## config.mk

```make
export PLATFORM = asap7
export DESIGN_NAME = prod_accumulator_flat
export DESIGN_NICKNAME = d
export VERILOG_FILES = /design/src/rtl/prod_accumulator_if.sv /design/src/rtl/prod_accumulator.sv /design/src/flat_wrapper.sv
export SDC_FILE = /design/constraint.sdc
export NUM_CORES = 1
export LEC_CHECK = 0
export BUFFER_PORTS_ARGS = -buffer_cell BUFx2_ASAP7_75t_R
export CAP_MARGIN = 10
export CELL_PAD_IN_SITES_DETAIL_PLACEMENT = 0
export CELL_PAD_IN_SITES_GLOBAL_PLACEMENT = 1
export CORE_MARGIN = 1.2
export CORE_UTILIZATION = 40
export CORNER = BC
export DETAILED_ROUTE_END_ITERATION = 12
export HOLD_SLACK_MARGIN = 8.0
export PLACE_DENSITY_LB_ADDON = 0.1
export RECOVER_POWER = 50
export SYNTH_ARGS = -nofsm -noshare
export SYNTH_HDL_FRONTEND = slang
export SYNTH_SLANG_ARGS = --single-unit
```

## constraint.sdc

```tcl
# times in ps, capacitances in fF
create_clock -name clk -period 281 [get_ports clk]
set_input_delay 28.1 -clock clk [delete_from_list [all_inputs] [get_ports clk]]
set_output_delay 28.1 -clock clk [all_outputs]
set_load 5 [all_outputs]
```

## src/rtl/prod_accumulator_if.sv

```systemverilog
// ----------------------------------------------------------------------------
// prod_accumulator_if
// Handshake bundle between a product source, the accumulator and the result
// consumer.
//   in_valid / in_ready / in_prod / in_last : product stream into the block
//   out_valid / out_ready / out_sum / out_count / out_ovf : group result stream
// Modports:
//   master : the environment side (drives products, accepts results)
//   slave  : the accumulator side
// ----------------------------------------------------------------------------
interface prod_accumulator_if #(
    parameter int PROD_W = 8,
    parameter int ACC_W  = 16,
    parameter int CNT_W  = 5
);
    logic              in_valid;
    logic              in_ready;
    logic [PROD_W-1:0] in_prod;
    logic              in_last;

    logic              out_valid;
    logic              out_ready;
    logic [ACC_W-1:0]  out_sum;
    logic [CNT_W-1:0]  out_count;
    logic              out_ovf;

    modport master (
        output in_valid, in_prod, in_last, out_ready,
        input  in_ready, out_valid, out_sum, out_count, out_ovf
    );

    modport slave (
        input  in_valid, in_prod, in_last, out_ready,
        output in_ready, out_valid, out_sum, out_count, out_ovf
    );
endinterface

```

## src/rtl/prod_accumulator.sv

```systemverilog
// ----------------------------------------------------------------------------
// prod_accumulator
// Streaming accumulator sitting behind the array multiplier. Products arrive
// one per cycle over a valid/ready handshake and are summed into a wider
// accumulator; a group closes on in_last or after MAX_TERMS products, and the
// sum, term count and overflow flag are then presented on the result
// handshake until the consumer takes them.
// Ports:
//   clk    : rising-edge clock
//   rst_n  : synchronous active-low reset
//   bus    : prod_accumulator_if.slave (product input + result output)
//   busy   : a group is partially accumulated or a result is pending
// ----------------------------------------------------------------------------
module prod_accumulator #(
    parameter int PROD_W    = 8,
    parameter int ACC_W     = 16,
    parameter int MAX_TERMS = 16,
    parameter bit SATURATE  = 1'b1,
    localparam int CNT_W    = $clog2(MAX_TERMS + 1)
) (
    input  logic                     clk,
    input  logic                     rst_n,
    prod_accumulator_if.slave        bus,
    output logic                     busy
);
    typedef enum logic {
        ST_ACC = 1'b0,
        ST_OUT = 1'b1
    } state_t;

    state_t             state_q,     state_d;
    logic [ACC_W-1:0]   acc_q,       acc_d;
    logic [CNT_W-1:0]   cnt_q,       cnt_d;
    logic               ovf_q,       ovf_d;
    logic               out_valid_q, out_valid_d;
    logic [ACC_W-1:0]   out_sum_q,   out_sum_d;
    logic [CNT_W-1:0]   out_count_q, out_count_d;
    logic               out_ovf_q,   out_ovf_d;

    logic               accept;
    logic               close;
    logic [ACC_W:0]     sum_w;
    logic [ACC_W-1:0]   acc_add;
    logic               ovf_add;
    logic [CNT_W-1:0]   cnt_inc;

    // One extra bit on the adder exposes the carry used as the overflow flag.
    assign sum_w   = {1'b0, acc_q} + (ACC_W+1)'(bus.in_prod);
    assign acc_add = (sum_w[ACC_W] && SATURATE) ? {ACC_W{1'b1}} : sum_w[ACC_W-1:0];
    assign ovf_add = ovf_q | sum_w[ACC_W];
    assign cnt_inc = cnt_q + CNT_W'(1);

    assign accept = bus.in_valid & (state_q == ST_ACC);
    assign close  = accept & (bus.in_last | (cnt_inc == CNT_W'(MAX_TERMS)));

    always_comb begin
        state_d     = state_q;
        acc_d       = acc_q;
        cnt_d       = cnt_q;
        ovf_d       = ovf_q;
        out_valid_d = out_valid_q;
        out_sum_d   = out_sum_q;
        out_count_d = out_count_q;
        out_ovf_d   = out_ovf_q;

        case (state_q)
            ST_ACC: begin
                if (close) begin
                    // Result registers are loaded with the post-add values so
                    // the closing product is included in the reported group.
                    out_sum_d   = acc_add;
                    out_count_d = cnt_inc;
                    out_ovf_d   = ovf_add;
                    out_valid_d = 1'b1;
                    acc_d       = '0;
                    cnt_d       = '0;
                    ovf_d       = 1'b0;
                    state_d     = ST_OUT;
                end else if (accept) begin
                    acc_d = acc_add;
                    cnt_d = cnt_inc;
                    ovf_d = ovf_add;
                end
            end
            ST_OUT: begin
                // No bypass: input stays stalled for the handshake cycle.
                if (bus.out_ready) begin
                    out_valid_d = 1'b0;
                    state_d     = ST_ACC;
                end
            end
            default: state_d = ST_ACC;
        endcase
    end

    always_ff @(posedge clk) begin
        if (!rst_n) begin
            state_q     <= ST_ACC;
            acc_q       <= '0;
            cnt_q       <= '0;
            ovf_q       <= 1'b0;
            out_valid_q <= 1'b0;
            out_sum_q   <= '0;
            out_count_q <= '0;
            out_ovf_q   <= 1'b0;
        end else begin
            state_q     <= state_d;
            acc_q       <= acc_d;
            cnt_q       <= cnt_d;
            ovf_q       <= ovf_d;
            out_valid_q <= out_valid_d;
            out_sum_q   <= out_sum_d;
            out_count_q <= out_count_d;
            out_ovf_q   <= out_ovf_d;
        end
    end

    assign bus.in_ready  = (state_q == ST_ACC);
    assign bus.out_valid = out_valid_q;
    assign bus.out_sum   = out_sum_q;
    assign bus.out_count = out_count_q;
    assign bus.out_ovf   = out_ovf_q;
    assign busy          = (cnt_q != '0) | (state_q == ST_OUT);

endmodule
```

## src/flat_wrapper.sv

```systemverilog
// flat-port wrapper written by rule: the top's interface ports become plain ports
module prod_accumulator_flat 
#(
    parameter int PROD_W    = 8,
    parameter int ACC_W     = 16,
    parameter int MAX_TERMS = 16,
    parameter bit SATURATE  = 1'b1,
    localparam int CNT_W    = $clog2(MAX_TERMS + 1)
)
  (clk, rst_n, busy, bus_in_valid, bus_in_prod, bus_in_last, bus_out_ready, bus_in_ready, bus_out_valid, bus_out_sum, bus_out_count, bus_out_ovf);
  prod_accumulator_if #(.PROD_W(PROD_W), .ACC_W(ACC_W)) bus_i ();
  input  logic clk;
  input  logic rst_n;
  output logic busy;
  input wire logic [$bits(bus_i.in_valid)-1:0] bus_in_valid;
  input wire logic [$bits(bus_i.in_prod)-1:0] bus_in_prod;
  input wire logic [$bits(bus_i.in_last)-1:0] bus_in_last;
  input wire logic [$bits(bus_i.out_ready)-1:0] bus_out_ready;
  output wire logic [$bits(bus_i.in_ready)-1:0] bus_in_ready;
  output wire logic [$bits(bus_i.out_valid)-1:0] bus_out_valid;
  output wire logic [$bits(bus_i.out_sum)-1:0] bus_out_sum;
  output wire logic [$bits(bus_i.out_count)-1:0] bus_out_count;
  output wire logic [$bits(bus_i.out_ovf)-1:0] bus_out_ovf;
  assign bus_i.in_valid = bus_in_valid;
  assign bus_i.in_prod = bus_in_prod;
  assign bus_i.in_last = bus_in_last;
  assign bus_i.out_ready = bus_out_ready;
  assign bus_in_ready = bus_i.in_ready;
  assign bus_out_valid = bus_i.out_valid;
  assign bus_out_sum = bus_i.out_sum;
  assign bus_out_count = bus_i.out_count;
  assign bus_out_ovf = bus_i.out_ovf;
  prod_accumulator #(.PROD_W(PROD_W), .ACC_W(ACC_W), .MAX_TERMS(MAX_TERMS), .SATURATE(SATURATE)) u_core (.clk(clk), .rst_n(rst_n), .bus(bus_i), .busy(busy));
endmodule
```

## asap7_excerpts/config.mk

```make
# Some lines of asap7/config.mk
# The design's config.mk overrides what is set with ?=.
export DONT_USE_CELLS          = *x1p*_ASAP7* *xp*_ASAP7*
export DONT_USE_CELLS          += SDF* ICG*
export IO_PLACER_H             ?= M4
export IO_PLACER_V             ?= M5
export PLACE_DENSITY ?= 0.60
export MIN_ROUTING_LAYER       ?= M2
export MIN_CLK_ROUTING_LAYER   ?= M4
export MAX_ROUTING_LAYER       ?= M7
```

## asap7_excerpts/tech.lef

```lef
# Some lines of asap7/lef/asap7_tech_1x_201209.lef
LAYER M2
  TYPE ROUTING ;
  DIRECTION HORIZONTAL ;
  WIDTH 0.018 ;
  PITCH 0.045 0.036 ;
END M2
LAYER M3
  TYPE ROUTING ;
  DIRECTION VERTICAL ;
  PITCH 0.036 ;
  WIDTH 0.018 ;
END M3
LAYER M4
  TYPE ROUTING ;
  DIRECTION HORIZONTAL ;
  PITCH 0.048 ;
  WIDTH 0.024 ;
END M4
LAYER M5
  TYPE ROUTING ;
  DIRECTION VERTICAL ;
  PITCH 0.048 ;
  WIDTH 0.024 ;
END M5
LAYER M6
  TYPE ROUTING ;
  DIRECTION HORIZONTAL ;
  PITCH 0.064 ;
  WIDTH 0.032 ;
END M6
LAYER M7
  TYPE ROUTING ;
  DIRECTION VERTICAL ;
  PITCH 0.064 ;
  WIDTH 0.032 ;
  TYPE ROUTING ;
  DIRECTION VERTICAL ;
END M7
# Some lines of asap7/lef/asap7sc7p5t_28_R_1x_220121a.lef
SITE asap7sc7p5t
  CLASS CORE ;
  SIZE 0.054 BY 0.270 ;
END asap7sc7p5t
```

## asap7_excerpts/setRC.tcl

```tcl
# Some lines of asap7/setRC.tcl
# Resistance in kohm and capacitance in fF, per um of wire. Final timing uses extracted values instead.
set_layer_rc -layer M2 -resistance 4.62311E-02 -capacitance 1.84542E-01
set_layer_rc -layer M3 -resistance 3.63251E-02 -capacitance 1.53955E-01
set_layer_rc -layer M4 -resistance 2.03083E-02 -capacitance 1.89434E-01
set_layer_rc -layer M5 -resistance 1.93005E-02 -capacitance 1.71593E-01
set_layer_rc -layer M6 -resistance 1.18619E-02 -capacitance 1.76146E-01
set_layer_rc -layer M7 -resistance 1.25311E-02 -capacitance 1.47030E-01
set_wire_rc -signal -resistance 3.23151E-02 -capacitance 1.73323E-01
set_wire_rc -clock -resistance 5.13971E-02 -capacitance 1.44549E-01
```

## asap7_excerpts/cells.lib

```liberty
/* Parts of the Liberty data used for synthesis and timing (excerpt, values as in the source). It
   holds, for a selection of cell families, the type with the most total area after synthesis. Some
   cells of the worst setup path after synthesis are included. Some of that path's arcs have their
   delay table, with only the index points near the path's slews and loads. Of an arc's conditions,
   only those that set its delay on the path are kept. All files have the units and conditions of
   the first. Everything else is left out. */
/* asap7/lib/NLDM/asap7sc7p5t_AO_RVT_FF_nldm_211120.lib.gz */
library (asap7sc7p5t_AO_RVT_FF_nldm_211120) {
  delay_model : table_lookup;
  capacitive_load_unit (1,ff);
  leakage_power_unit : "1pW";
  time_unit : "1ps";
  voltage_unit : "1V";
  nom_temperature : 0;
  nom_voltage : 0.77;
  operating_conditions (PVT_0P77V_0C) {
    process : 1;
    temperature : 0;
    voltage : 0.77;
  }
  lu_table_template (delay_template_7x7_x1) {
    variable_1 : input_net_transition;
    variable_2 : total_output_net_capacitance;
  }
  cell (AOI21x1_ASAP7_75t_R) {
    area : 0.11664;
    pin (Y) {
      direction : output;
      function : "(!A1 * !B) + (!A2 * !B)";
      timing () {
        related_pin : "A1";
        timing_sense : negative_unate;
        timing_type : combinational;
        cell_fall (delay_template_7x7_x1) {
          index_1 ("5, 10");
          index_2 ("0.72, 1.44");
          values ( \
            "6.27538, 7.81533", \
            "7.69023, 9.24866" \
          );
        }
      }
    }
    pin (A1) {
      direction : input;
      capacitance : 1.23979;
    }
    pin (A2) {
      direction : input;
      capacitance : 1.08977;
    }
    pin (B) {
      direction : input;
      capacitance : 1.24162;
    }
  }
}
/* asap7/lib/NLDM/asap7sc7p5t_INVBUF_RVT_FF_nldm_220122.lib.gz */
library (asap7sc7p5t_INVBUF_RVT_FF_nldm_211120) {
  lu_table_template (delay_template_7x7_x1) {
    variable_1 : input_net_transition;
    variable_2 : total_output_net_capacitance;
  }
  cell (BUFx12f_ASAP7_75t_R) {
    area : 0.26244;
    pin (Y) {
      direction : output;
      function : "A";
      timing () {
        related_pin : "A";
        timing_sense : positive_unate;
        timing_type : combinational;
        cell_rise (delay_template_7x7_x1) {
          index_1 ("10, 20");
          index_2 ("5.76, 11.52");
          values ( \
            "13.2901, 15.1454", \
            "15.7783, 17.655" \
          );
        }
      }
    }
    pin (A) {
      direction : input;
      capacitance : 2.60175;
    }
  }
  cell (INVx1_ASAP7_75t_R) {
    area : 0.04374;
    leakage_power () {
      value : 32.6162;
    }
    pin (Y) {
      direction : output;
      function : "!A";
    }
    pin (A) {
      direction : input;
      capacitance : 0.683716;
    }
  }
}
/* asap7/lib/NLDM/asap7sc7p5t_OA_RVT_FF_nldm_211120.lib.gz */
library (asap7sc7p5t_OA_RVT_FF_nldm_211120) {
  lu_table_template (delay_template_7x7_x1) {
    variable_1 : input_net_transition;
    variable_2 : total_output_net_capacitance;
  }
  cell (OA21x2_ASAP7_75t_R) {
    area : 0.10206;
    leakage_power () {
      value : 118.393;
    }
    pin (Y) {
      direction : output;
      function : "(A1 * B) + (A2 * B)";
    }
    pin (A1) {
      direction : input;
      capacitance : 0.618357;
    }
    pin (A2) {
      direction : input;
      capacitance : 0.64849;
    }
    pin (B) {
      direction : input;
      capacitance : 0.636321;
    }
  }
  cell (OA221x2_ASAP7_75t_R) {
    area : 0.23328;
    pin (Y) {
      direction : output;
      function : "(A1 * B1 * C) + (A1 * B2 * C) + (A2 * B1 * C) + (A2 * B2 * C)";
      timing () {
        related_pin : "B1";
        timing_sense : positive_unate;
        timing_type : combinational;
        when : "(A1 * !A2 * !B2 * C)";
        cell_fall (delay_template_7x7_x1) {
          index_1 ("5, 10, 20, 40");
          index_2 ("1.44, 2.88");
          values ( \
            "22.5853, 25.3922", \
            "23.6221, 26.4267", \
            "25.8283, 28.6245", \
            "30.0889, 32.9291" \
          );
        }
      }
    }
    pin (A1) {
      direction : input;
      capacitance : 0.961795;
    }
    pin (A2) {
      direction : input;
      capacitance : 1.02501;
    }
    pin (B1) {
      direction : input;
      capacitance : 0.942725;
    }
    pin (B2) {
      direction : input;
      capacitance : 1.00898;
    }
    pin (C) {
      direction : input;
      capacitance : 0.985599;
    }
  }
}
/* asap7/lib/NLDM/asap7sc7p5t_SIMPLE_RVT_FF_nldm_211120.lib.gz */
library (asap7sc7p5t_SIMPLE_RVT_FF_nldm_250407) {
  lu_table_template (delay_template_7x7) {
    variable_1 : input_net_transition;
    variable_2 : total_output_net_capacitance;
  }
  cell (FAx1_ASAP7_75t_R) {
    area : 0.20412;
    pin (CON) {
      direction : output;
      function : "(!A * !B) + (!A * !CI) + (!B * !CI)";
      timing () {
        related_pin : "CI";
        timing_sense : negative_unate;
        timing_type : combinational;
        when : "(A * !B)";
        cell_fall (delay_template_7x7) {
          index_1 ("10, 20");
          index_2 ("0.72, 1.44, 2.88");
          values ( \
            "12.4386, 15.5025, 21.48", \
            "15.3452, 18.5059, 24.4997" \
          );
        }
      }
    }
    pin (SN) {
      direction : output;
      function : "(A * B * !CI) + (A * !B * CI) + (!A * B * CI) + (!A * !B * !CI)";
    }
    pin (A) {
      direction : input;
      capacitance : 2.04328;
    }
    pin (B) {
      direction : input;
      capacitance : 2.24198;
    }
    pin (CI) {
      direction : input;
      capacitance : 1.65129;
    }
  }
  cell (NAND2x1_ASAP7_75t_R) {
    area : 0.08748;
    pin (Y) {
      direction : output;
      function : "(!A) + (!B)";
      timing () {
        related_pin : "A";
        timing_sense : negative_unate;
        timing_type : combinational;
        cell_rise (delay_template_7x7) {
          index_1 ("5, 10, 20");
          index_2 ("1.44, 2.88");
          values ( \
            "9.7572, 13.6493", \
            "11.4082, 15.3268", \
            "14.6909, 18.764" \
          );
        }
      }
    }
    pin (A) {
      direction : input;
      capacitance : 1.07898;
    }
    pin (B) {
      direction : input;
      capacitance : 1.08055;
    }
  }
  cell (XNOR2x2_ASAP7_75t_R) {
    area : 0.16038;
    cell_leakage_power : 154.365;
    leakage_power () {
      value : 154.365;
    }
    pin (Y) {
      direction : output;
      function : "(A * B) + (!A * !B)";
    }
    pin (A) {
      direction : input;
      capacitance : 1.08224;
    }
    pin (B) {
      direction : input;
      capacitance : 1.01434;
    }
  }
}
/* asap7/lib/NLDM/asap7sc7p5t_SEQ_RVT_FF_nldm_220123.lib */
library (asap7sc7p5t_SEQ_RVT_FF_nldm_220123) {
  cell (DFFHQNx1_ASAP7_75t_R) {
    area : 0.2916;
    leakage_power () {
      value : 150.698;
    }
    pin (QN) {
      direction : output;
      function : "IQN";
    }
    pin (CLK) {
      direction : input;
      capacitance : 0.52201;
    }
    pin (D) {
      direction : input;
      capacitance : 0.62135;
    }
    ff (IQN,IQNN) {
      clocked_on : "CLK";
      next_state : "!D";
    }
  }
}
```

Use of the excerpt's cells after synthesis:

Instances and area
* DFFHQNx1: number 46, area of all instances 13.414 um2
* OA21x2: number 36, area of all instances 3.674 um2
* INVx1: number 51, area of all instances 2.231 um2
* XNOR2x2: number 11, area of all instances 1.764 um2
* NAND2x1: number 15, area of all instances 1.312 um2
* AOI21x1: number 8, area of all instances 0.933 um2
* BUFx12f: number 1, area of all instances 0.262 um2
* OA221x2: number 1, area of all instances 0.233 um2
* FAx1: number 1, area of all instances 0.204 um2
* types not in the excerpt (27): number 156, area of all instances 16.519 um2
* total: number 326, area of all instances 40.547 um2

Cell delays on the worst setup path before layout:

Ideal clock, no wire load.

* path type: flip-flop to flip-flop
* launch clock arrival: 0.0 ps

Arc by arc
* DFFHQNx1: pins CLK->QN, transitions rise->rise, input transition 0.0 ps, output load 2.90 fF, arc delay 41.1 ps, output arrival 41.1 ps
* INVx1: pins A->Y, transitions rise->fall, input transition 26.0 ps, output load 1.60 fF, arc delay 11.5 ps, output arrival 52.6 ps
* NAND2x1: pins A->Y, transitions fall->rise, input transition 14.0 ps, output load 1.65 fF, arc delay 13.3 ps, output arrival 65.9 ps
* FAx1: pins CI->CON, transitions rise->fall, input transition 16.3 ps, output load 2.00 fF, arc delay 19.7 ps, output arrival 85.6 ps
* MAJx2: pins C->Y, transitions fall->fall, input transition 32.7 ps, output load 1.22 fF, arc delay 25.4 ps, output arrival 111.0 ps
* OA211x2: pins A2->Y, transitions fall->fall, input transition 8.3 ps, output load 3.27 fF, arc delay 26.5 ps, output arrival 137.5 ps
* NOR2x2: pins A->Y, transitions fall->rise, input transition 15.8 ps, output load 6.69 fF, arc delay 16.4 ps, output arrival 153.9 ps
* OR2x2: pins A->Y, transitions rise->rise, input transition 24.3 ps, output load 1.33 fF, arc delay 19.5 ps, output arrival 173.4 ps
* BUFx6f: pins A->Y, transitions rise->rise, input transition 8.0 ps, output load 7.25 fF, arc delay 14.6 ps, output arrival 188.0 ps
* BUFx12f: pins A->Y, transitions rise->rise, input transition 10.6 ps, output load 6.93 fF, arc delay 13.8 ps, output arrival 201.8 ps
* AOI21x1: pins A1->Y, transitions rise->fall, input transition 7.8 ps, output load 0.94 fF, arc delay 7.5 ps, output arrival 209.4 ps
* OA221x2: pins B1->Y, transitions fall->fall, input transition 11.2 ps, output load 0.62 fF, arc delay 22.3 ps, output arrival 231.7 ps

* data arrival time: 231.7 ps
* data required time: 272.1 ps
* path slack: 40.5 ps

==> impl_summary.txt <==
----------------------------------------------------
[Global routing]
  Vias in the first global route ... 2747
  Aggregate global-route resource usage ... 6.701%
  Total overflow reported by the global router ... 0
  Global-route wire length before repair ... 1322 um
  Pin count of the biggest net entering global routing ... 25

[Synth]
  Avg Cell Area, Syn ... 0.1244 sq um
  Number of flip-flops and latches in the synthesized netlist ... 46
  Netlist cell types ... 36
  Cell count after synthesis ... 326
  Synthesized Nets ... 340
  Synth top area cells ... DFFHQNx1_ASAP7_75t_R 33%, OA21x2_ASAP7_75t_R 9.1%, INVx1_ASAP7_75t_R 5.5%, XNOR2x2_ASAP7_75t_R 4.4%, AO21x1_ASAP7_75t_R 4.3%
  Yosys warns ... 1
  Post-synthesis sequential area ratio ... 33.08%
  Syn Std Cell Area ... 40.55 sq um
  Synth area leader ... DFFHQNx1_ASAP7_75t_R
  Share of the synthesized area in the top cell type ... 33.08%

[Min path]
  Min-Delay Path Class ... input port to flop

[Critical path]
  Required time at the endpoint of the critical path ... 315 ps
  CP bufs+invs ... 1
  Crit-path most repeated cell ... NAND2x1_ASAP7_75t_R
  Maximum fanout along the worst path ... 14
  Cell breakdown of the critical path ... INVx1 -> NAND2x1 -> FAx1 -> MAJx2 -> OA211x2 -> NOR2x2 -> OR2x2 -> NAND2x1 -> OA21x2
  Crit path arrival time ... 292 ps
  Crit Path Class ... flop to flop
  CP endpoint kind ... flop
  CP top delay family ... simple AND/OR/NAND/NOR gates
  Startpoint type of the worst setup path ... flop
  Cell type of the slowest stage on the worst timing path ... DFFHQNx1_ASAP7_75t_R
  Slowest Stage Delay on Critical Path ... 49 ps

[Power]
  Leakage power total ... 28.91 nW
  Power density normalized to cell area ... 11710 nW/um^2
  Maximum vdd ir drop ... 3699 uV

[Timing]
  Setup TNS after final layout ... 0 ps
  Final slew viol count ... 0
  Final hold slack ... 15.00 ps
  Top achievable clock speed ... 3883 MHz
  Relative slew margins ... 76.22%
  Share of the cycle needed by the critical path after routing ... 91.64%
  Setup clock skew after layout ... 3.862 ps
  Total setup violations reported at the end of the flow ... 0
  Final hold vios ... 0
  Period minus WS final ... 257.5 ps
  Setup repair after global routing missed its margin ... false
  Worst slew pin tran ... 76.11 ps

[Floorplanning]
  Core Area ... 97.10 sq um
  Full die area ... 155.5 sq um
  X dimension of the die ... 12.47 um
  Site row count ... 36
  I/O pins ... 38
  Effective utilization at floorplan ... 41.76%
  Chip Height ... 12.47 um

[Route]
  Count of vias placed by the detailed router ... 2855
  Post-route antenna net violation count ... 0
  Wirelength, routed ... 817 um
  Per-cell routed wire length ... 1.870 um
  Post-route DRC violation count ... 0
  Number of violations reported at the end of detailed-routing iteration 0 ... 66
  Via density per instance ... 6.533
  First-pass DRT Iterations ... 4

[Placed design]
  Placed wire-length estimate after detailed placement ... 602.3 um
  Placed Instance Area ... 44.50 sq um
  GPL Wtd Cong ... 0.5637
  DP Cell Count ... 426
  Port Buffer Count ... 37

[Final layout]
  Number of inserted filler cells in the final layout ... 565
  Nets ... 378
  Storage element area ... 13.41 sq um
  Number of inserted diodes ... 0
  Multi-input logic area ... 23.24 sq um
  Filler-free cell count of the finished design ... 437
  Core Util, Final ... 46.67%
  Cell area after layout ... 45.31 sq um
  Area Growth Syn to Fin ... 11.76%
  Proportion of layout cells with a drive suffix above 1 ... 39.45%

[Clock tree]
  CTS H-tree lvls ... 2
  Sink Count ... 46
  Clk Latency, worst-skew pair ... 43 ps
  Clock tree from TritonCTS ... built
  Total of cells resized after clock tree synthesis ... 0
  Clock tree root buffer cell ... BUFx2_ASAP7_75t_R
  Largest buffer count on any clock path ... 2
  Number of buffers created by CTS ... 5
  Clk pin slew, worst setup/hold paths ... 33 ps

[Job]
  Number of max-capacitance violations reported ... 0

[Run status]
  Result of the run ... completed

----------------------------------------------------
## final timing paths
check	slack [ps]	start	endpoint	cells past startpoint
hold reg to reg	42	u_core.bus.out_sum[10]	u_core.bus.out_sum[10]	1
setup reg to reg	23	u_core.acc_q[0]	u_core.bus.out_sum[9]	9
setup / recovery	23	u_core.acc_q[0]	u_core.bus.out_sum[9]	9
hold / removal	15	bus_out_ready	u_core.state_q	4
## cell usage in the layout (no fill, tap or decap), types with 2 or more instances in the layout
cell type,netlist,layout
AND2x2_ASAP7_75t_R,9,9
AND3x1_ASAP7_75t_R,17,17
AND4x1_ASAP7_75t_R,4,4
AO21x1_ASAP7_75t_R,20,20
AO22x1_ASAP7_75t_R,2,2
AO32x1_ASAP7_75t_R,4,4
AOI211x1_ASAP7_75t_R,5,5
AOI21x1_ASAP7_75t_R,8,8
BUFx2_ASAP7_75t_R,12,48
BUFx3_ASAP7_75t_R,2,5
BUFx4f_ASAP7_75t_R,0,2
DFFHQNx1_ASAP7_75t_R,46,46
INVx1_ASAP7_75t_R,51,51
MAJx2_ASAP7_75t_R,3,3
NAND2x1_ASAP7_75t_R,15,15
NAND3x1_ASAP7_75t_R,3,3
NOR2x1_ASAP7_75t_R,8,8
NOR2x2_ASAP7_75t_R,2,2
OA211x2_ASAP7_75t_R,13,13
OA21x2_ASAP7_75t_R,36,36
OAI21x1_ASAP7_75t_R,10,10
OAI22x1_ASAP7_75t_R,3,3
OR2x2_ASAP7_75t_R,5,5
OR3x1_ASAP7_75t_R,15,15
OR4x1_ASAP7_75t_R,5,5
XNOR2x1_ASAP7_75t_R,3,3
XNOR2x2_ASAP7_75t_R,11,11
XOR2x2_ASAP7_75t_R,4,4
## timing repair
action / in CTS / in global routing
setup buffers: 0 / 0
hold endpoints to repair: 5 / 0
hold buffers: 3 / 0
## per-layer routing
metal	track usage (%)	wire, um	part of all wire (%)	up-vias
M5	1.774	28	3.4	0
M3	12.44	355	43	133
M4	2.216	60	7.3	29
M6	0	0	0	0
M2	16.34	372	46	1511
M1	-	-	-	1182
M7	0	0	0	-
## registers in the layout (all words and copies together), names as in the netlist
signal	cells
u_core.bus.out_ovf	1
u_core.acc_q	16
u_core.cnt_q	5
u_core.bus.out_count	5
u_core.bus.out_valid	1
u_core.state_q	1
u_core.bus.out_sum	16
u_core.ovf_q	1
## cells by family after synthesis
group	share of synthesized area [%]
adders and majority gates	1.474
DFF	33.08
and+or+nand+nor	19.06
AOI/OAI and AO/OA	29.56
buffers and inverters	9.601
xor gates and xnor gates	7.228
## where the power goes
group	total, W	switching, W	internal, W
Sequential	0.000268	0.00000725	0.000260
Combinational	0.000131	0.0000726	0.0000583
Clock	0.000132	0.0000871	0.0000447
Total	0.000531	0.000167	0.000364
## final cells by class
class,count,share of cell area [%]
multi-input combinational,211,51.29
clock buffer,7,1.319
inverter,52,5.051
sequential,46,29.60
tap,72,4.633
clock inverter,1,0.2252
timing repair buffer,48,7.883
## through the flow
step | power [W] | setup WS (ps)
6_report | 0.0005305 | 23.48
5_1_grt | 0.0005496 | 12.59
4_1_cts | 0.0005357 | 22.37
3_5_place_dp | 0.0004087 | 22.41
3_3_place_gp | 0.0004088 | 26.17
2_1_floorplan | 0.0003839 | 40.46
## tightest hold or removal path, delay by kind of cell
kind                   cells  cell delay, ps
buffers and inverters      2              22
AOI/OAI and AO/OA          1              15
and+or+nand+nor            1               6
## cell usage after synthesis
cell type and instances:
AND2x2_ASAP7_75t_R 9, AND3x1_ASAP7_75t_R 17, AND4x1_ASAP7_75t_R 4, AO21x1_ASAP7_75t_R 20, AO221x1_ASAP7_75t_R 1, AO22x1_ASAP7_75t_R 2
AO32x1_ASAP7_75t_R 4, AO32x2_ASAP7_75t_R 1, AOI211x1_ASAP7_75t_R 5, AOI21x1_ASAP7_75t_R 8, BUFx12f_ASAP7_75t_R 1, BUFx2_ASAP7_75t_R 12
BUFx3_ASAP7_75t_R 2, BUFx6f_ASAP7_75t_R 2, DFFHQNx1_ASAP7_75t_R 46, FAx1_ASAP7_75t_R 1, INVx1_ASAP7_75t_R 51, INVx2_ASAP7_75t_R 1
MAJx2_ASAP7_75t_R 3, NAND2x1_ASAP7_75t_R 15, NAND3x1_ASAP7_75t_R 3, NOR2x1_ASAP7_75t_R 8, NOR2x2_ASAP7_75t_R 2, OA211x2_ASAP7_75t_R 13
OA21x2_ASAP7_75t_R 36, OA221x2_ASAP7_75t_R 1, OA222x2_ASAP7_75t_R 1, OA31x2_ASAP7_75t_R 1, OAI21x1_ASAP7_75t_R 10, OAI22x1_ASAP7_75t_R 3
OR2x2_ASAP7_75t_R 5, OR3x1_ASAP7_75t_R 15, OR4x1_ASAP7_75t_R 5, XNOR2x1_ASAP7_75t_R 3, XNOR2x2_ASAP7_75t_R 11, XOR2x2_ASAP7_75t_R 4
Note: power is estimated with default switching activity, not from simulation.
